### src/rtl/reg_int_bank.sv
// reg_int_bank: host register bank with control, command, W1C status/irq and RMON read FSM.
module reg_int_bank #(
  parameter int DATA_W = 16,
  parameter int ADDR_W = 8,
  parameter int NUM_CTRL = 35,
  parameter logic [NUM_CTRL*DATA_W-1:0] REG_INIT = '0,
  parameter int RMON_W = 32,
  parameter int RMON_AW = 6,
  parameter int TIMEOUT = 255
) (
  input  logic                         Clk_reg,
  input  logic                         Reset_n,
  input  logic                         CSB,
  input  logic                         WRB,
  input  logic [ADDR_W-1:0]            CA,
  input  logic [DATA_W-1:0]            CD_in,
  output logic [DATA_W-1:0]            CD_out,
  output logic [NUM_CTRL*DATA_W-1:0]   ctrl_regs,
  output logic [DATA_W-1:0]            cmd_pulse,
  input  logic [DATA_W-1:0]            status_in,
  output logic                         irq,
  output logic [RMON_AW-1:0]           CPU_rd_addr,
  output logic                         CPU_rd_apply,
  input  logic                         CPU_rd_grant,
  input  logic [RMON_W-1:0]            CPU_rd_dout
);
  localparam int IW = ADDR_W - 1;
  localparam int NW = RMON_W / DATA_W;
  localparam int B = NUM_CTRL;
  localparam int CW = $clog2(TIMEOUT + 1);
  localparam logic [IW-1:0] I_CMD = IW'(B);
  localparam logic [IW-1:0] I_STAT = IW'(B + 1);
  localparam logic [IW-1:0] I_MASK = IW'(B + 2);
  localparam logic [IW-1:0] I_RADDR = IW'(B + 3);
  localparam logic [IW-1:0] I_RSTAT = IW'(B + 4);
  localparam logic [IW-1:0] I_RDATA = IW'(B + 5);

  if (B + 5 + NW > 2 ** (ADDR_W - 1)) begin : g_map_chk
    $error("register map does not fit the host address space");
  end
  if (RMON_W % DATA_W != 0) begin : g_rmon_chk
    $error("RMON_W must be a multiple of DATA_W");
  end
  if (TIMEOUT < 1) begin : g_to_chk
    $error("TIMEOUT must be at least 1");
  end

  typedef enum logic [1:0] {IDLE, REQ, DONE} state_t;

  logic [IW-1:0]     idx;
  logic              wr_lvl, wr_lvl_q, wr_edge, rd;
  logic              unused_ca0;
  logic [DATA_W-1:0] ctrl_q [NUM_CTRL];
  logic [DATA_W-1:0] cmd_q, status_q, mask_q, cd_out_q, rd_word;
  logic              irq_q;
  state_t            state_q, state_d;
  logic [CW-1:0]     cnt_q, cnt_d;
  logic              done_q, done_d, to_q, to_d;
  logic [RMON_AW-1:0] addr_q, addr_d;
  logic [RMON_W-1:0] snap_q, snap_d;

  assign idx = CA[ADDR_W-1:1];
  assign unused_ca0 = CA[0];
  assign wr_lvl = !CSB && !WRB;
  assign wr_edge = wr_lvl && !wr_lvl_q;
  assign rd = !CSB && WRB;

  for (genvar i = 0; i < NUM_CTRL; i++) begin : g_ctrl
    assign ctrl_regs[i*DATA_W +: DATA_W] = ctrl_q[i];
  end

  assign CD_out = cd_out_q;
  assign cmd_pulse = cmd_q;
  assign irq = irq_q;
  assign CPU_rd_addr = addr_q;
  assign CPU_rd_apply = state_q == REQ;

  always_comb begin
    rd_word = '0;
    for (int i = 0; i < NUM_CTRL; i++) if (idx == IW'(i)) rd_word = ctrl_q[i];
    for (int i = 0; i < NW; i++) if (idx == I_RDATA + IW'(i)) rd_word = snap_q[i*DATA_W +: DATA_W];
    if (idx == I_STAT) rd_word = status_q;
    if (idx == I_MASK) rd_word = mask_q;
    if (idx == I_RADDR) rd_word = DATA_W'(addr_q);
    if (idx == I_RSTAT) rd_word = DATA_W'({to_q, done_q, state_q == REQ});
  end

  // A relaunch is only accepted from IDLE, so a busy read keeps its address and snapshot.
  always_comb begin
    state_d = state_q;
    cnt_d = cnt_q;
    done_d = done_q;
    to_d = to_q;
    addr_d = addr_q;
    snap_d = snap_q;
    case (state_q)
      IDLE: if (wr_edge && idx == I_RADDR) begin
        state_d = REQ;
        addr_d = CD_in[RMON_AW-1:0];
        done_d = 1'b0;
        to_d = 1'b0;
        cnt_d = '0;
      end
      REQ: if (CPU_rd_grant) begin
        state_d = DONE;
        snap_d = CPU_rd_dout;
        done_d = 1'b1;
      end else if (cnt_q == CW'(TIMEOUT - 1)) begin
        state_d = IDLE;
        to_d = 1'b1;
      end else begin
        cnt_d = cnt_q + 1'b1;
      end
      default: state_d = IDLE;
    endcase
  end

  always_ff @(posedge Clk_reg or negedge Reset_n) begin
    if (!Reset_n) begin
      for (int i = 0; i < NUM_CTRL; i++) ctrl_q[i] <= REG_INIT[i*DATA_W +: DATA_W];
      wr_lvl_q <= 1'b0;
      cmd_q <= '0;
      status_q <= '0;
      mask_q <= '0;
      irq_q <= 1'b0;
      cd_out_q <= '0;
      state_q <= IDLE;
      cnt_q <= '0;
      done_q <= 1'b0;
      to_q <= 1'b0;
      addr_q <= '0;
      snap_q <= '0;
    end else begin
      for (int i = 0; i < NUM_CTRL; i++) if (wr_lvl && idx == IW'(i)) ctrl_q[i] <= CD_in;
      wr_lvl_q <= wr_lvl;
      cmd_q <= (wr_edge && idx == I_CMD) ? CD_in : '0;
      status_q <= (status_q & ~((wr_edge && idx == I_STAT) ? CD_in : '0)) | status_in;
      mask_q <= (wr_lvl && idx == I_MASK) ? CD_in : mask_q;
      irq_q <= |(status_q & mask_q);
      cd_out_q <= rd ? rd_word : cd_out_q;
      state_q <= state_d;
      cnt_q <= cnt_d;
      done_q <= done_d;
      to_q <= to_d;
      addr_q <= addr_d;
      snap_q <= snap_d;
    end
  end
endmodule

### config.mk
export PLATFORM = asap7
export DESIGN_NAME = reg_int_bank
export DESIGN_NICKNAME = d
export VERILOG_FILES = /design/src/rtl/reg_int_bank.sv
export SDC_FILE = /design/constraint.sdc
export NUM_CORES = 1
export LEC_CHECK = 0
export BUFFER_PORTS_ARGS = -buffer_cell BUFx2_ASAP7_75t_R
export CORE_AREA = 1 1 30.9 31.1
export CORNER = WC
export CTS_CLUSTER_DIAMETER = 20
export DETAILED_ROUTE_END_ITERATION = 7
export DIE_AREA = 0 0 31.9 32.1
export PLACE_DENSITY = 0.81
export SYNTH_ARGS = -nofsm -noshare
export SYNTH_HDL_FRONTEND = slang
export SYNTH_SLANG_ARGS = --single-unit
### constraint.sdc
# times in ps, capacitances in fF
create_clock -name Clk_reg -period 2070 [get_ports Clk_reg]
set_clock_uncertainty 10 [all_clocks]
set_input_delay 207 -clock Clk_reg [delete_from_list [all_inputs] [get_ports Clk_reg]]
set_output_delay 207 -clock Clk_reg [all_outputs]
set_load 0.5 [all_outputs]
### asap7_excerpts/config.mk
# Excerpt of asap7/config.mk
# The design's config.mk overrides what is set with ?=.
export DONT_USE_CELLS          = *x1p*_ASAP7* *xp*_ASAP7*
export DONT_USE_CELLS          += SDF* ICG*
export MIN_ROUTING_LAYER       ?= M2
export MIN_CLK_ROUTING_LAYER   ?= M4
export MAX_ROUTING_LAYER       ?= M7
### asap7_excerpts/tech.lef
# Excerpt of asap7/lef/asap7_tech_1x_201209.lef
LAYER M2
  TYPE ROUTING ;
  DIRECTION HORIZONTAL ;
  WIDTH 0.018 ;
  PITCH 0.045 0.036 ;
END M2
LAYER M3
  TYPE ROUTING ;
  DIRECTION VERTICAL ;
  PITCH 0.036 ;
  WIDTH 0.018 ;
END M3
LAYER M4
  TYPE ROUTING ;
  DIRECTION HORIZONTAL ;
  PITCH 0.048 ;
  WIDTH 0.024 ;
END M4
LAYER M5
  TYPE ROUTING ;
  DIRECTION VERTICAL ;
  PITCH 0.048 ;
  WIDTH 0.024 ;
END M5
LAYER M6
  TYPE ROUTING ;
  DIRECTION HORIZONTAL ;
  PITCH 0.064 ;
  WIDTH 0.032 ;
END M6
LAYER M7
  TYPE ROUTING ;
  DIRECTION VERTICAL ;
  PITCH 0.064 ;
  WIDTH 0.032 ;
  TYPE ROUTING ;
  DIRECTION VERTICAL ;
END M7
# Excerpt of asap7/lef/asap7sc7p5t_28_R_1x_220121a.lef
SITE asap7sc7p5t
  CLASS CORE ;
  SIZE 0.054 BY 0.270 ;
END asap7sc7p5t
### asap7_excerpts/setRC.tcl
# Excerpt of asap7/setRC.tcl
# Resistance in kohm and capacitance in fF, per um of wire. Final timing uses extracted values instead.
set_layer_rc -layer M2 -resistance 4.62311E-02 -capacitance 1.84542E-01
set_layer_rc -layer M3 -resistance 3.63251E-02 -capacitance 1.53955E-01
set_layer_rc -layer M4 -resistance 2.03083E-02 -capacitance 1.89434E-01
set_layer_rc -layer M5 -resistance 1.93005E-02 -capacitance 1.71593E-01
set_layer_rc -layer M6 -resistance 1.18619E-02 -capacitance 1.76146E-01
set_layer_rc -layer M7 -resistance 1.25311E-02 -capacitance 1.47030E-01
set_wire_rc -signal -resistance 3.23151E-02 -capacitance 1.73323E-01
set_wire_rc -clock -resistance 5.13971E-02 -capacitance 1.44549E-01
### asap7_excerpts/cells.lib
/* An excerpt, not the whole library; the values are those that the flow read. It holds, for a
   selection of cell families, the type with the most instances after synthesis (run 1). Some cells
   of the worst setup path after layout (run 1) are included. Delay tables are given for some arcs
   of that path, cut to the rows and columns near its slews and loads. Where several tables fit an
   arc's edges, the slowest sets its delay; tables that set no delay on this path are left out.
   Units and nominal conditions, the same in each file, are given once. Everything else is left out.
   */
/* asap7/lib/NLDM/asap7sc7p5t_AO_RVT_SS_nldm_211120.lib.gz */
library (asap7sc7p5t_AO_RVT_SS_nldm_211120) {
  delay_model : table_lookup;
  capacitive_load_unit (1,ff);
  leakage_power_unit : "1pW";
  time_unit : "1ps";
  voltage_unit : "1V";
  nom_temperature : 100;
  nom_voltage : 0.63;
  operating_conditions (PVT_0P63V_100C) {
    process : 1;
    temperature : 100;
    voltage : 0.63;
  }
  lu_table_template (delay_template_7x7_x1) {
    variable_1 : input_net_transition;
    variable_2 : total_output_net_capacitance;
  }
  cell (AO21x1_ASAP7_75t_R) {
    area : 0.08748;
    leakage_power () {
      value : 1595.57;
    }
    pin (Y) {
      direction : output;
      function : "(A1 * A2) + (B)";
      max_capacitance : 46.08;
    }
    pin (A1) {
      direction : input;
      capacitance : 0.514506;
      rise_capacitance : 0.514506;
      fall_capacitance : 0.50706;
    }
    pin (A2) {
      direction : input;
      capacitance : 0.528252;
      rise_capacitance : 0.528014;
      fall_capacitance : 0.528252;
    }
    pin (B) {
      direction : input;
      capacitance : 0.529141;
      rise_capacitance : 0.525341;
      fall_capacitance : 0.529141;
    }
  }
  cell (AOI22x1_ASAP7_75t_R) {
    area : 0.1458;
    pin (Y) {
      direction : output;
      function : "(!A1 * !B1) + (!A1 * !B2) + (!A2 * !B1) + (!A2 * !B2)";
      max_capacitance : 46.08;
      timing () {
        related_pin : "B1";
        timing_sense : negative_unate;
        timing_type : combinational;
        when : "(!A1 * A2 * B2)";
        cell_rise (delay_template_7x7_x1) {
          index_1 ("20, 40");
          index_2 ("0.72, 1.44, 2.88");
          values ( \
            "22.141, 26.7896, 35.9567", \
            "26.8379, 31.8662, 41.0859" \
          );
        }
      }
    }
    pin (A1) {
      direction : input;
      capacitance : 0.987656;
      rise_capacitance : 0.987656;
      fall_capacitance : 0.974567;
    }
    pin (A2) {
      direction : input;
      capacitance : 1.12209;
      rise_capacitance : 1.12209;
      fall_capacitance : 1.12164;
    }
    pin (B1) {
      direction : input;
      capacitance : 0.901128;
      rise_capacitance : 0.901128;
      fall_capacitance : 0.89825;
    }
    pin (B2) {
      direction : input;
      capacitance : 1.03835;
      rise_capacitance : 1.02874;
      fall_capacitance : 1.03835;
    }
  }
}
/* asap7/lib/NLDM/asap7sc7p5t_INVBUF_RVT_SS_nldm_220122.lib.gz */
library (asap7sc7p5t_INVBUF_RVT_SS_nldm_211120) {
  lu_table_template (delay_template_7x7_x1) {
    variable_1 : input_net_transition;
    variable_2 : total_output_net_capacitance;
  }
  cell (BUFx2_ASAP7_75t_R) {
    area : 0.0729;
    leakage_power () {
      value : 1885.9;
    }
    pin (Y) {
      direction : output;
      function : "A";
      max_capacitance : 92.16;
      timing () {
        related_pin : "A";
        timing_sense : positive_unate;
        timing_type : combinational;
        cell_rise (delay_template_7x7_x1) {
          index_1 ("5, 10, 20, 40, 80, 160");
          index_2 ("11.52, 23.04");
          values ( \
            "58.0474, 95.0163", \
            "59.9505, 96.839", \
            "63.53, 100.531", \
            "70.2806, 107.291", \
            "80.8792, 117.768", \
            "95.437, 132.318" \
          );
        }
      }
    }
    pin (A) {
      direction : input;
      capacitance : 0.5065;
      rise_capacitance : 0.5065;
      fall_capacitance : 0.506375;
    }
  }
  cell (INVx1_ASAP7_75t_R) {
    area : 0.04374;
    leakage_power () {
      value : 707.158;
    }
    pin (Y) {
      direction : output;
      function : "!A";
      max_capacitance : 46.08;
    }
    pin (A) {
      direction : input;
      capacitance : 0.578766;
      rise_capacitance : 0.578766;
      fall_capacitance : 0.578112;
    }
  }
  cell (INVx2_ASAP7_75t_R) {
    area : 0.05832;
    pin (Y) {
      direction : output;
      function : "!A";
      max_capacitance : 92.16;
      timing () {
        related_pin : "A";
        timing_sense : negative_unate;
        timing_type : combinational;
        cell_fall (delay_template_7x7_x1) {
          index_1 ("80, 160");
          index_2 ("23.04, 46.08, 92.16");
          values ( \
            "88.9141, 143.928, 254.577", \
            "119.386, 175.811, 286.956" \
          );
        }
      }
    }
    pin (A) {
      direction : input;
      capacitance : 1.10936;
      rise_capacitance : 1.10936;
      fall_capacitance : 1.10765;
    }
  }
}
/* asap7/lib/NLDM/asap7sc7p5t_OA_RVT_SS_nldm_211120.lib.gz */
library (asap7sc7p5t_OA_RVT_SS_nldm_211120) {
  lu_table_template (delay_template_7x7_x1) {
    variable_1 : input_net_transition;
    variable_2 : total_output_net_capacitance;
  }
  cell (OA21x2_ASAP7_75t_R) {
    area : 0.10206;
    pin (Y) {
      direction : output;
      function : "(A1 * B) + (A2 * B)";
      max_capacitance : 92.16;
      timing () {
        related_pin : "A2";
        timing_sense : positive_unate;
        timing_type : combinational;
        cell_fall (delay_template_7x7_x1) {
          index_1 ("10, 20, 40");
          index_2 ("1.44, 2.88");
          values ( \
            "37.5115, 42.8057", \
            "40.2472, 45.5464", \
            "46.4492, 51.7218" \
          );
        }
      }
    }
    pin (A1) {
      direction : input;
      capacitance : 0.513005;
      rise_capacitance : 0.508331;
      fall_capacitance : 0.513005;
    }
    pin (A2) {
      direction : input;
      capacitance : 0.542924;
      rise_capacitance : 0.542924;
      fall_capacitance : 0.542145;
    }
    pin (B) {
      direction : input;
      capacitance : 0.531608;
      rise_capacitance : 0.531608;
      fall_capacitance : 0.525547;
    }
  }
}
/* asap7/lib/NLDM/asap7sc7p5t_SEQ_RVT_SS_nldm_220123.lib */
library (asap7sc7p5t_SEQ_RVT_SS_nldm_220123) {
  cell (DFFASRHQNx1_ASAP7_75t_R) {
    area : 0.37908;
    leakage_power () {
      value : 4004.39;
    }
    pin (QN) {
      direction : output;
      function : "IQN";
      max_capacitance : 46.08;
    }
    pin (CLK) {
      direction : input;
      capacitance : 0.433982;
      rise_capacitance : 0.433982;
      fall_capacitance : 0.433396;
    }
    pin (D) {
      direction : input;
      capacitance : 0.527811;
      rise_capacitance : 0.527811;
      fall_capacitance : 0.521693;
    }
    pin (RESETN) {
      direction : input;
      capacitance : 0.704025;
      rise_capacitance : 0.704025;
      fall_capacitance : 0.701066;
    }
    pin (SETN) {
      direction : input;
      capacitance : 1.02641;
      rise_capacitance : 1.02641;
      fall_capacitance : 1.0259;
    }
    ff (IQN,IQNN) {
      clear : "!SETN";
      clocked_on : "CLK";
      next_state : "!D";
      preset : "!RESETN";
    }
  }
}
/* asap7/lib/NLDM/asap7sc7p5t_SIMPLE_RVT_SS_nldm_211120.lib.gz */
library (asap7sc7p5t_SIMPLE_RVT_SS_nldm_211120) {
  lu_table_template (delay_template_7x7_x1) {
    variable_1 : input_net_transition;
    variable_2 : total_output_net_capacitance;
  }
  cell (NOR2x1_ASAP7_75t_R) {
    area : 0.08748;
    leakage_power () {
      value : 1352.53;
    }
    pin (Y) {
      direction : output;
      function : "(!A * !B)";
      max_capacitance : 46.08;
    }
    pin (A) {
      direction : input;
      capacitance : 0.940205;
      rise_capacitance : 0.913092;
      fall_capacitance : 0.940205;
    }
    pin (B) {
      direction : input;
      capacitance : 0.955654;
      rise_capacitance : 0.955654;
      fall_capacitance : 0.953931;
    }
  }
  cell (OR5x1_ASAP7_75t_R) {
    area : 0.11664;
    pin (Y) {
      direction : output;
      function : "(A) + (B) + (C) + (D) + (E)";
      max_capacitance : 46.08;
      timing () {
        related_pin : "B";
        timing_sense : positive_unate;
        timing_type : combinational;
        cell_fall (delay_template_7x7_x1) {
          index_1 ("40, 80, 160");
          index_2 ("11.52, 23.04");
          values ( \
            "137.014, 194.122", \
            "145.009, 202.145", \
            "158.249, 215.455" \
          );
        }
      }
    }
    pin (A) {
      direction : input;
      capacitance : 0.483058;
      rise_capacitance : 0.483058;
      fall_capacitance : 0.480976;
    }
    pin (B) {
      direction : input;
      capacitance : 0.434739;
      rise_capacitance : 0.428503;
      fall_capacitance : 0.434739;
    }
    pin (C) {
      direction : input;
      capacitance : 0.433194;
      rise_capacitance : 0.425076;
      fall_capacitance : 0.433194;
    }
    pin (D) {
      direction : input;
      capacitance : 0.434474;
      rise_capacitance : 0.424912;
      fall_capacitance : 0.434474;
    }
    pin (E) {
      direction : input;
      capacitance : 0.47167;
      rise_capacitance : 0.461119;
      fall_capacitance : 0.47167;
    }
  }
}
==> After elaboration in Yosys (flattened, before gate mapping) <==
Index checks and enable logic that the tools add are counted.
{ "word_totals": {"ramBits": 0, "rom_bits": 0, "register_bits": 676, "input_bits": 77, "n_memories": 0, "output_inout_bits": 600, "latchBits": 0} }
{ "classes": {"addsub": 1, "shift": 0, "n_div": 0, "multipliers": 0, "n_bitwise": 4, "n_mux": 57, "n_lt_le_gt_ge": 0, "reduce_logical": 55, "eq_ne": 49} }
{ "ops": {"columns": ["operator", "n"], "rows": [
  ["2-to-1 mux 16 bit", 43],
  ["== test 7 x 5 -> 1 bit (second input constant)", 16],
  ["== test 7 x 6 -> 1 bit (second input constant)", 10],
  ["== test 7 x 4 -> 1 bit (second input constant)", 8],
  ["logical AND 1 bit", 42],
  ["bitwise AND 16 bit", 2],
  ["== test 7 x 3 -> 1 bit (second input constant)", 4],
  ["2-to-1 mux 8 bit", 3],
  ["NOT 16 bit", 1],
  ["bitwise OR 16 bit", 1],
  ["case mux 8 bit (2 select lines)", 1],
  ["OR reduction 16 bit", 1],
  ["== test 7 x 2 -> 1 bit (second input constant)", 2],
  ["adder 8 x 1 -> 8 bit (second input constant)", 1],
  ["== test 8 bit (second input constant)", 1],
  ["AND reduction 4 bit", 2],
  ["== test 7 x 1 -> 1 bit (second input constant)", 1],
  ["logical NOT 7 bit", 1],
  ["2-to-1 mux 2 bit", 3],
  ["inequality test 2 bit (second input constant)", 3],
  ["AND reduction 2 bit", 3],
  ["2-to-1 mux 1 bit", 4],
  ["inequality test 2 x 1 -> 1 bit (second input constant)", 2],
  ["case mux 1 bit (2 select lines)", 2],
  ["other kinds (7)", 9]
]} }

==> Depth between registers and ports, before layout <==
Gate-level depths: netlist (run 1).
{ "logic_depth": {"ltp_word": 42, "ltp_mapped": 14, "mapped_depth_nobuf": 11} }

==> Worst setup path after synthesis (run 1) <==
Ideal clock, no wire load.
{ "synth_path": {"path_type": "in2reg", "from": "input port CA[6]", "to": "register cd_out_q[1] (netlist: CD_out[1])", "setup_ps": 39.9, "arrival_ps": 775.8, "cell_stages": 12, "n_path_buf": 1, "setup_slack_ps": 1244.4, "path_cell_list": "BUFx6f OR3x1 OR5x1 OA211x2 OA211x2 OA21x2 OA21x2 OA21x2 OA211x2 OA211x2 OA211x2 AOI22x1"} }
{ "synth_via": {"elab_chain_cells": 42} }
{ "synth_lines": {"columns": ["item", "line", "source"], "rows": [
  ["start, declared", "15", "input logic [ADDR_W-1:0] CA,"],
  ["logical NOT 7 bit", "80", "for (int i = 0; i < NUM_CTRL; i++) if (idx == IW'(i)) rd_word = ctrl_q[i];"],
  ["2-to-1 mux 16 bit (35 in series)", "80", null],
  ["2-to-1 mux 16 bit (2 in series)", "81", "for (int i = 0; i < NW; i++) if (idx == I_RDATA + IW'(i)) rd_word = snap_q[i*DATA_W +: DATA_W];"],
  ["2-to-1 mux 16 bit", "82", "if (idx == I_STAT) rd_word = status_q;"],
  ["2-to-1 mux 16 bit", "83", "if (idx == I_MASK) rd_word = mask_q;"],
  ["2-to-1 mux 16 bit", "84", "if (idx == I_RADDR) rd_word = DATA_W'(addr_q);"],
  ["2-to-1 mux 16 bit (*)", "85", "if (idx == I_RSTAT) rd_word = DATA_W'({to_q, done_q, state_q == REQ});"],
  ["end signal, assigned", "140", "cd_out_q <= rd ? rd_word : cd_out_q;"],
  ["end, declared", "54", "logic [DATA_W-1:0] cmd_q, status_q, mask_q, cd_out_q, rd_word;"]
]} }
Every way passes the cells marked *; elsewhere a longest branch is shown, timed or not.
A chain may end at the register's enable or synchronous reset.

==> Worst setup path after layout (run 1) <==
{ "layout_path": {"from": "input port CA[1]", "to": "register cd_out_q[1] (netlist: CD_out[1])"} }
The elaborated chain is that of the path after synthesis.

==> Use of the excerpt's cells after synthesis (run 1) <==
{ "synth_cell_usage": {"columns": ["cell_type", "n", "area_um2"], "rows": [
  ["DFFASRHQNx1", 676, 256.258],
  ["AO21x1", 645, 56.425],
  ["INVx1", 620, 27.119],
  ["NOR2x1", 564, 49.339],
  ["BUFx2", 270, 19.683],
  ["OA21x2", 106, 10.818],
  ["AOI22x1", 29, 4.228],
  ["OR5x1", 2, 0.233],
  ["types not in the excerpt (26)", 704, 79.796],
  ["total", 3616, 503.899]
]} }

==> Worst setup path after layout (run 1), arc by arc <==
Loads are pin plus wire capacitance. Wire resistance can move a delay away from a plain table lookup.
{ "layout_path_start": {"path_type": "in2reg", "input_arrival_ps": 207.0} }
{ "layout_path_arcs": {"columns": ["cell_type", "arc", "edge_in_out", "wire_delay_in_ps", "input_slew_ps", "fanout", "output_load_fF", "cell_delay_ps"], "rows": [
  ["BUFx2", "A -> Y", "rise -> rise", 0.2, 0.5, 20, 16.44, 67.7],
  ["BUFx2", "A -> Y", "rise -> rise", 2.8, 132.4, 21, 16.54, 102.8],
  ["INVx2", "A -> Y", "rise -> fall", 8.7, 134.9, 28, 24.37, 106.3],
  ["OR5x1", "B -> Y", "fall -> fall", 12.3, 158.1, 16, 12.59, 161.7],
  ["OA211x2", "C -> Y", "fall -> fall", 0.7, 151.6, 1, 0.73, 103.1],
  ["OA211x2", "B -> Y", "fall -> fall", 0.1, 24.8, 1, 0.76, 56.3],
  ["OA21x2", "B -> Y", "fall -> fall", 0.1, 20.7, 1, 1.51, 30.8],
  ["OA21x2", "A1 -> Y", "fall -> fall", 0.3, 18.2, 1, 1.77, 40.6],
  ["OA21x2", "A2 -> Y", "fall -> fall", 0.4, 19.7, 1, 1.17, 39.1],
  ["OA211x2", "A2 -> Y", "fall -> fall", 0.2, 16.4, 1, 0.77, 48.7],
  ["OA211x2", "A2 -> Y", "fall -> fall", 0.1, 20.7, 1, 2.04, 55.1],
  ["OA211x2", "A1 -> Y", "fall -> fall", 0.4, 31.1, 1, 2.28, 58.2],
  ["AOI22x1", "B1 -> Y", "fall -> rise", 0.5, 29.0, 1, 0.70, 24.1]
]} }
{ "layout_capture": {"arrival_ps": 1128.3, "required_ps": 2154.1, "setup_slack_ps": 1025.7} }

==> flow_results.org, run 1 <==
** Clocking
- Clock insertion delay at the later pin of the skew report :: 141 ps
- Number of setup buffers added after CTS :: 0
- After clock tree synthesis, the repair step resized 0 gates.
- CTS Root Cell :: BUFx8_ASAP7_75t_R
- Number of buffers inserted during clock tree synthesis :: 38
- TritonCTS built the clock tree.
- After clock tree synthesis, the clock-pin slew on the worst setup and hold paths is 28 ps.
- Number of buffers between clock root and the deepest sink :: 3
- The H-tree was split into 2 levels.
- Counting every sink on the clock net gives 676.
- Hold-fix buffers at CTS :: 0

** Synthesis
- Gate Count Post-Synth :: 3616
- Synthesis-stage register bit count :: 676
- The compound-gate portion of the synthesized area is 0.231.
- Synth cell types :: 34
- In this run the mean area of a mapped cell was 0.139 sq um.
- Synthesized-area fraction occupied by adder cells :: 0
- XOR/XNOR Fraction of Synth Area :: 0.000318
- Of the total synthesized cell area, the portion taken by AND, OR, NAND and NOR gates is 0.167.
- Syn. warnings :: 1
- Netlist area before placement :: 504 sq um
- Seq/Total Area, Yosys :: 0.509
- After synthesis, the largest family of logic cells by area is compound AO/OA/AOI/OAI gates.

** Timing
- Setup violations remaining at the end of the flow were counted as 0.
- Hold Violations, Final :: 0
- In the finished design, the share of the clock period the worst path needs comes to 0.504.
- The count of final max-slew check failures came to 0.
- Final min period :: 1044 ps
- Setup repair after global routing left no endpoint under its margin.
- Worst slew margin relative to its limit :: 0.0912
- Final total negative setup slack :: 0 ps
- Based on the critical path, the design can be clocked at up to 958 MHz.
- Slew at the pin with the worst max-slew slack :: 291 ps
- In the post-route analysis, the smallest setup slack over all paths is 1026 ps.

** Global route
- Total routing resource utilization after global routing :: 0.184
- In the global route stage, M3 resource usage came out at 0.364.
- First-pass GRT wire length :: 22.8 mm
- Largest net degree at the start of global routing :: 90
- Congestion Overflow GR :: 0
- Most used routing layer in global routing :: M2
- In the global route stage, M4 resource usage came out at 0.0826.
- In the global route stage, M2 resource usage came out at 0.418.
- The via count of the first global-routing pass was 35.3k.

** Floorplan
- Number of placement rows :: 111
- Initial core utilization :: 0.563
- The die is 31.9 microns wide.
- Height of the die :: 32.1 microns
- Core region area :: 895 sq um
- 677 I/O pins were placed.
- Area enclosed by the die boundary :: 1020 sq um

** Power
- Of the total power, registers draw 0.483.
- Summed over all cells, the static leakage comes to 6.26 uW.
- Power density of the placed cells :: 1140 nW/um^2
- Of the total power, the share spent switching nets is 0.290.
- In this run the power spent charging and discharging nets is 196 uW.
- The share of total power dissipated in combinational logic is 0.184.
- Of the total power, the clock network draws 0.333.
- VDD sags by at most 0.000638 V.
- Internal power comes to 473 uW.

** Worst setup path
- Arrival time reported for the critical path endpoint :: 1128 ps
- Family with the most delay on the worst path :: compound AO/OA/AOI/OAI gates
- Most used cell along the critical path :: OA211x2_ASAP7_75t_R
- The worst setup path is captured at a flip-flop.
- Critical Path Start :: CA[1]
- In this run the critical register-to-register path is launched from ctrl_regs[168].
- The setup path with the least slack is of type in -> reg.
- Data required time of the worst path :: 2154 ps
- Critical path startpoint category :: primary input
- Biggest fanout along the worst timing path :: 28
- Slowest stage delay, CP :: 162 ps
- Worst path buffer plus inverter count :: 3
- Cells along the critical path :: BUFx2, BUFx2, INVx2, OR5x1, OA211x2, OA211x2, OA21x2, OA21x2, OA21x2, OA211x2, OA211x2, OA211x2, AOI22x1
- CP max-delay cell :: OR5x1_ASAP7_75t_R

** Route
- Violation count after the first detailed-route iteration :: 1736
- Final routed wire length divided by cell count :: 3.19 microns
- Length of the first detailed-routing pass in iterations :: 5
- After detailed routing, the total wire length is 16.3 mm.
- Number of nets still failing antenna checks after routing :: 0
- Remaining routing DRC violations :: 0
- Average via count per standard cell :: 8.18
- Total vias in the final route :: 41.8k

** Finish
- Registers take 256 sq um.
- Share of final-layout standard cells stronger than drive strength 1 :: 0.258
- Number of inserted filler cells in the final layout :: 4681
- Relative to the synthesized area, the layout overhead comes to 17.5%.
- The multi-input combinational cells in the finished layout cover a total of 201 sq um.
- Number of nets in the layout :: 4884
- Diode insertion count for antenna repair :: 0

** Place
- Weighted congestion at the end of routability-driven global placement :: 0.657
- Worst slack at placement :: 918 ps
- Post-detailed-placement half-perimeter wirelength :: 12.1 mm
- Number of buffers added on ports :: 675

** Run status
- The flow ran to the end, and the final reports show no timing, DRC or antenna violations.

** Worst hold path
- Worst Hold Class :: in -> async

** Flow run
- Across the run, the number of max-cap violations was 0.
-- final cells by class --
type,count,share of cell area
Clock buffer,54,0.0244
Tie cell,676,0.0499
Tap cell,278,0.0137
Timing Repair Buffer,747,0.0927
Clock inverter,13,0.00187
Sequential cell,676,0.433
Multi-Input combinational cell,2048,0.339
Inverter,620,0.0459
-- metal layers --
layer	part of all wire	wire length, microns
M4	0.22	3510
M3	0.47	7700
M2	0.26	4320
M6	0.0012	20
M7	0.00074	12
M5	0.046	755
-- cell families after synthesis --
logic type                Yosys count
AOI/OAI and AO/OA                1097
xor gates and xnor gates            1
buffers and inverters             891
DFF                               676
other                               1
and+or+nand+nor                   950
-- worst reg2reg max path, stage delays in order, from the launching register on --
cell and delay [ps]:
DFFASRHQNx1_ASAP7_75t_R 115, AND2x2_ASAP7_75t_R 48, AO21x1_ASAP7_75t_R 34, OA21x2_ASAP7_75t_R 37, OA33x2_ASAP7_75t_R 62, AND3x1_ASAP7_75t_R 37, OA211x2_ASAP7_75t_R 55, OA222x2_ASAP7_75t_R 55
AND3x1_ASAP7_75t_R 35, OA222x2_ASAP7_75t_R 58, AO21x1_ASAP7_75t_R 46, AOI22x1_ASAP7_75t_R 24
-- registers in the layout, summed over array words and instances, names as in the netlist --
| name | flops |
|---|---|
| wr_lvl_q | 1 |
| CPU_rd_addr | 6 |
| status_q | 16 |
| CD_out | 16 |
| mask_q | 16 |
| state_q | 2 |
| cmd_pulse | 16 |
| irq | 1 |
| cnt_q | 8 |
| snap_q | 32 |
| ctrl_regs | 560 |
| to_q | 1 |
| done_q | 1 |
-- worst paths after layout --
| kind | end | slack, ps | cells after the start |
|---|---|---|---|
| setup / recovery | CD_out[1] | 1026 | 13 |
| hold / removal | snap_q[19] | 73 | 1 |
| setup reg to reg | CD_out[8] | 1411 | 11 |
| hold reg to reg | CD_out[11] | 74 | 1 |
| max in group asynchronous | ctrl_regs[136] | 1389 | 4 |
| min in group Clk_reg | CD_out[11] | 74 | 1 |
-- power by group through the flow --
stage	logic [uW]	registers, uW	clock network, uW
5_1_grt	130	327	231
2_1_floorplan	76.3	325	0
3_3_place_gp	121	330	0
3_5_place_dp	123	331	0
6_report	124	326	225
4_1_cts	123	325	222
-- synthesized netlist by cell type --
cell type                count  share of area
NAND2x1_ASAP7_75t_R         91          0.016
AO22x1_ASAP7_75t_R           6         0.0016
INVx1_ASAP7_75t_R          620          0.054
DFFASRHQNx1_ASAP7_75t_R    676           0.51
OR3x1_ASAP7_75t_R           48         0.0083
AOI22x1_ASAP7_75t_R         29         0.0084
BUFx6f_ASAP7_75t_R           1        0.00029
AOI221x1_ASAP7_75t_R         1        0.00041
AND5x1_ASAP7_75t_R           3        0.00069
AO222x2_ASAP7_75t_R          1        0.00035
OA33x2_ASAP7_75t_R           7         0.0020
AOI21x1_ASAP7_75t_R         23         0.0053
OAI22x1_ASAP7_75t_R          1        0.00029
OA211x2_ASAP7_75t_R         63          0.015
OAI21x1_ASAP7_75t_R         10         0.0023
OR4x1_ASAP7_75t_R           28         0.0057
OR2x2_ASAP7_75t_R           38         0.0066
XOR2x2_ASAP7_75t_R           1        0.00032
TIEHIx1_ASAP7_75t_R          1       0.000087
NOR2x1_ASAP7_75t_R         564          0.098
OA31x2_ASAP7_75t_R           1        0.00043
OR5x1_ASAP7_75t_R            2        0.00046
AO21x1_ASAP7_75t_R         645           0.11
NOR3x1_ASAP7_75t_R           1        0.00032
AO221x1_ASAP7_75t_R         35          0.010
AND2x2_ASAP7_75t_R          70          0.012
OA22x2_ASAP7_75t_R          66          0.019
AND4x1_ASAP7_75t_R          21         0.0043
AND3x1_ASAP7_75t_R          84          0.015
BUFx2_ASAP7_75t_R          270          0.039
OA21x2_ASAP7_75t_R         106          0.021
OA222x2_ASAP7_75t_R         76          0.026
AOI211x1_ASAP7_75t_R         1        0.00035
AO32x1_ASAP7_75t_R          26         0.0060
-- placed cells by master (no fill, tap or decap), types with 4 or more instances in the layout --
master / netlist / layout
AND2x2_ASAP7_75t_R: 70 / 70
OA211x2_ASAP7_75t_R: 63 / 63
AOI22x1_ASAP7_75t_R: 29 / 29
AND4x1_ASAP7_75t_R: 21 / 21
DFFASRHQNx1_ASAP7_75t_R: 676 / 676
AND3x1_ASAP7_75t_R: 84 / 84
INVx1_ASAP7_75t_R: 620 / 617
TIEHIx1_ASAP7_75t_R: 1 / 676
BUFx10_ASAP7_75t_R: 0 / 5
OR2x2_ASAP7_75t_R: 38 / 38
NAND2x1_ASAP7_75t_R: 91 / 91
BUFx16f_ASAP7_75t_R: 0 / 36
BUFx8_ASAP7_75t_R: 0 / 10
BUFx2_ASAP7_75t_R: 270 / 741
AO22x1_ASAP7_75t_R: 6 / 6
OA22x2_ASAP7_75t_R: 66 / 66
AOI21x1_ASAP7_75t_R: 23 / 23
AO21x1_ASAP7_75t_R: 645 / 645
OA222x2_ASAP7_75t_R: 76 / 76
BUFx5_ASAP7_75t_R: 0 / 4
OAI21x1_ASAP7_75t_R: 10 / 10
OA33x2_ASAP7_75t_R: 7 / 7
NOR2x1_ASAP7_75t_R: 564 / 564
AO32x1_ASAP7_75t_R: 26 / 26
INVx3_ASAP7_75t_R: 0 / 7
OA21x2_ASAP7_75t_R: 106 / 106
OR4x1_ASAP7_75t_R: 28 / 28
OR3x1_ASAP7_75t_R: 48 / 48
INVx4_ASAP7_75t_R: 0 / 4
AO221x1_ASAP7_75t_R: 35 / 35
-- metrics by stage --
| stage | instance area (sq um) | hold slack, ps | utilization | power [uW] | cells |
|---|---|---|---|---|---|
| 2_1_floorplan | 533 | 69.5 | - | 401 | 4291 |
| 3_3_place_gp | 577 | 72.8 | 0.644 | 452 | 5045 |
| 3_5_place_dp | 577 | 74.2 | 0.644 | 454 | 5045 |
| 4_1_cts | 592 | 73.9 | 0.662 | 671 | 5112 |
| 5_1_grt | 592 | 69.5 | 0.662 | 688 | 5112 |
| 6_report | 592 | 72.8 | 0.662 | 675 | 5112 |
No activity file was read; power rests on OpenSTA's default activity.
==> run 2: changes to the inputs <==
==> constraint.sdc (replaced) <==
# times in ps, capacitances in fF
create_clock -name Clk_reg -period 1100 [get_ports Clk_reg]
set_clock_uncertainty 10 [all_clocks]
set_input_delay 110 -clock Clk_reg [delete_from_list [all_inputs] [get_ports Clk_reg]]
set_output_delay 110 -clock Clk_reg [all_outputs]
set_load 0.5 [all_outputs]
==> flow_results.org, run 2 (synthesis gave the netlist of run 1 again) <==
** Floorplan
- Die Wd :: 31.9 microns (unchanged)
- The floorplan row count came to 111 (unchanged).
- The floorplan die height is 32.1 microns (unchanged).
- Area enclosed by the die boundary :: 1020 sq um (unchanged)
- Core region area :: 895 sq um (unchanged)
- The starting utilization of the core area was 0.563 (unchanged).
- Number of top-level design ports :: 677 (unchanged)

** Timing
- Pins Over Slew Limit :: 0 (unchanged)
- The relative slew slack was 0.114 (+0.0229).
- Slew at the pin with the worst max-slew slack :: 284 ps (-7.32 ps)
- Final min period :: 868 ps
- Worst Slack Setup Final :: 232 ps (-794 ps)
- The worst slack on hold paths came to 11.9 ps (-60.9 ps).
- Final Setup Violations :: 0 (unchanged)
- Based on the critical path, the design can be clocked at up to 1150 MHz.
- In the finished design, the share of the clock period the worst path needs comes to 0.789.
- Final total negative setup slack :: 0 ps (unchanged)
- Hold Violations, Final :: 0 (unchanged)
- RSZ-0062 raised after global routing :: false

** Route
- The number of nets with antenna violations after routing is 0 (unchanged).
- The number of iterations in the first detailed-routing pass is 7 (+2).
- The total number of vias is 42.3k (+1.2%).
- M3 WL post-DR :: 7.69 mm (about the same)
- The routed wirelength normalized by instance count came to 3.18 microns (-0.41%).
- The wire length on M4 is 3.52 mm (+0.40%).
- The final wirelength came to 16.4 mm (+0.76%).
- Violation count after the first detailed-route iteration :: 1722 (-0.81%)
- M2 Routed Length :: 4.44 mm (+2.8%)
- The DRC violation count after routing was 0 (unchanged).
- The average via count per standard cell was 8.18 (about the same).

** Finish
- The share of cells above drive strength 1 came to 0.267 (+0.00910).
- Most frequent standard cell in the layout excluding fill and tap cells :: BUFx2_ASAP7_75t_R
- Diode insertion count for antenna repair :: 0 (unchanged)
- Area Overhead vs Synth :: 18.7%
- Filler-free cell count of the finished design :: 5172 (+1.2%)
- Max FFs per register :: 560 (unchanged)
- The library cells used most frequently in the layout, excluding fill and tap cells, are 799 x BUFx2_ASAP7_75t_R, 676 x DFFASRHQNx1_ASAP7_75t_R, 676 x TIEHIx1_ASAP7_75t_R, 645 x AO21x1_ASAP7_75t_R, 617 x INVx1_ASAP7_75t_R.
- Number of nets in the layout :: 4941 (+1.2%)

** Clocking
- TritonCTS built the clock tree.
- # clock sinks :: 676 (unchanged)
- CTS Root Cell :: BUFx8_ASAP7_75t_R
- The clock-pin slew on the worst setup and hold paths is 29 ps (about the same).
- Maximum level of the CTS H-tree :: 2 (unchanged)
- Number of setup buffers added after CTS :: 0 (unchanged)
- Post-CTS resize count :: 0 (unchanged)
- The clock network latency to the later pin of the worst-skew pair came to 142 ps (about the same).
- The number of buffers created by CTS came to 38 (unchanged).
- Hold-fix buffers at CTS :: 52 (+52)
- Number of buffers between clock root and the deepest sink :: 3 (unchanged)

** Power
- Net Sw Power :: 370 uW (+89%)
- Power density of the placed cells :: 2170 nW/um^2 (+90%)
- Clock network fraction of total power :: 0.347 (+0.014)
- Post-route total power :: 1300 uW (+92%)
- The power share of the combinational group came to 0.180 (-0.004).
- The leakage power was 6.35 uW (+1.5%).
- Proportion of total power due to net switching :: 0.285 (-0.00506)
- Share of power burned in registers :: 0.473 (-0.010)
- The highest ir drop seen on vdd is 0.00153 V (+140%).
- Internal Pwr Total :: 921 uW (+95%)

** Worst setup path
- The signal on the critical path passes through BUFx2, INVx1, AND3x1, AND2x2, AOI221x1, AO221x1, AO21x1, AND3x1, OA211x2, OA211x2, OA211x2, AOI21x1.
- The slowest stage of the critical path is the AND3x1_ASAP7_75t_R cell.
- Data required time of the worst path :: 1186 ps (-968 ps)
- The data arrival time of the worst path was 954 ps (-174 ps).
- The biggest cell delay along the critical path is 160 ps (about the same).
- Kind of capture point of the worst setup path :: flip-flop
- Biggest fanout along the worst timing path :: 26 (-7.1%)
- Critical path startpoint category :: primary input
- Kind of critical path :: in -> reg
- Most used cell along the critical path :: OA211x2_ASAP7_75t_R

** Global route
- Total routing resource utilization after global routing :: 0.185 (+0.00119)
- The via count of the first global-routing pass is 35.9k (+1.8%).
- The total grt overflow was 0 (unchanged).
- Largest net degree at the start of global routing :: 82 (-8.9%)
- The wire length of the first global-routing pass came to 22.9 mm (+0.71%).

** Place
- Post-detailed-placement half-perimeter wirelength :: 12.2 mm (+0.98%)
- Number of buffers added on ports :: 675 (unchanged)
- Placed Instances :: 5050 (+0.099%)
- Worst slack at placement :: 127 ps (-791 ps)
- The final weighted congestion in routability-driven placement was 0.657 (+0.11%).

** Run status
- Run status :: completed

** Flow run
- The total of max-cap violations was 0 (unchanged).

** Worst hold path
- Worst Hold Class :: in -> reg
[run 2: final cells by class]
class / instances / area, sq um
Clock inverter: 3 / 0.481
Timing Repair Buffer: 804 / 59.2
Clock buffer: 67 / 16.8
Fill cell: 4585 / 297
Tap cell: 278 / 8.11
Multi-Input combinational cell: 2048 / 201
Sequential cell: 676 / 256
Tie cell: 676 / 29.6
Inverter: 620 / 27.2
[run 2: metal layers]
layer / global-route usage / up-vias / part of all wire
M4: 0.0873 / 732 / 0.21
M7: 0 / - / 0.00043
M6: 0 / 2 / 0.0013
M5: 0.0503 / 32 / 0.046
M1: - / 13700 / -
M3: 0.361 / 5433 / 0.47
M2: 0.424 / 22400 / 0.27
[run 2: path summary, 6_finish.rpt]
| kind | from | endpoint | slack [ps] | depth (start not counted) |
|---|---|---|---|---|
| max | CA[2] | CD_out[4] | 232 | 12 |
| min | CPU_rd_dout[3] | snap_q[3] | 12 | 3 |
| max reg2reg | ctrl_regs[168] | CD_out[8] | 433 | 11 |
| min reg2reg | done_q | done_q | 73 | 1 |
| max in group asynchronous | Reset_n | ctrl_regs[54] | 704 | 5 |
| min in group asynchronous | Reset_n | ctrl_regs[553] | 19 | 3 |
[run 2: through the flow]
| stage | utilization | area (sq um) |
|---|---|---|
| detailed placement | 0.645 | 577 |
| global route | 0.668 | 598 |
| global placement | 0.645 | 577 |
| CTS | 0.668 | 598 |
| finish | 0.668 | 598 |
| floorplan | - | 533 |
[run 2: power groups by stage]
stage,Sequential [uW],Clock (uW),Combinational (uW)
2_1_floorplan,610,0,141
3_3_place_gp,621,0,224
3_5_place_dp,622,0,227
4_1_cts,612,445,231
5_1_grt,615,461,243
6_report,614,451,233
[run 2: critical path: cells and delay by family]
family / cells / cell delay, ps
compound gates: 7 / 335
buf+inv: 2 / 201
simple gates: 3 / 282
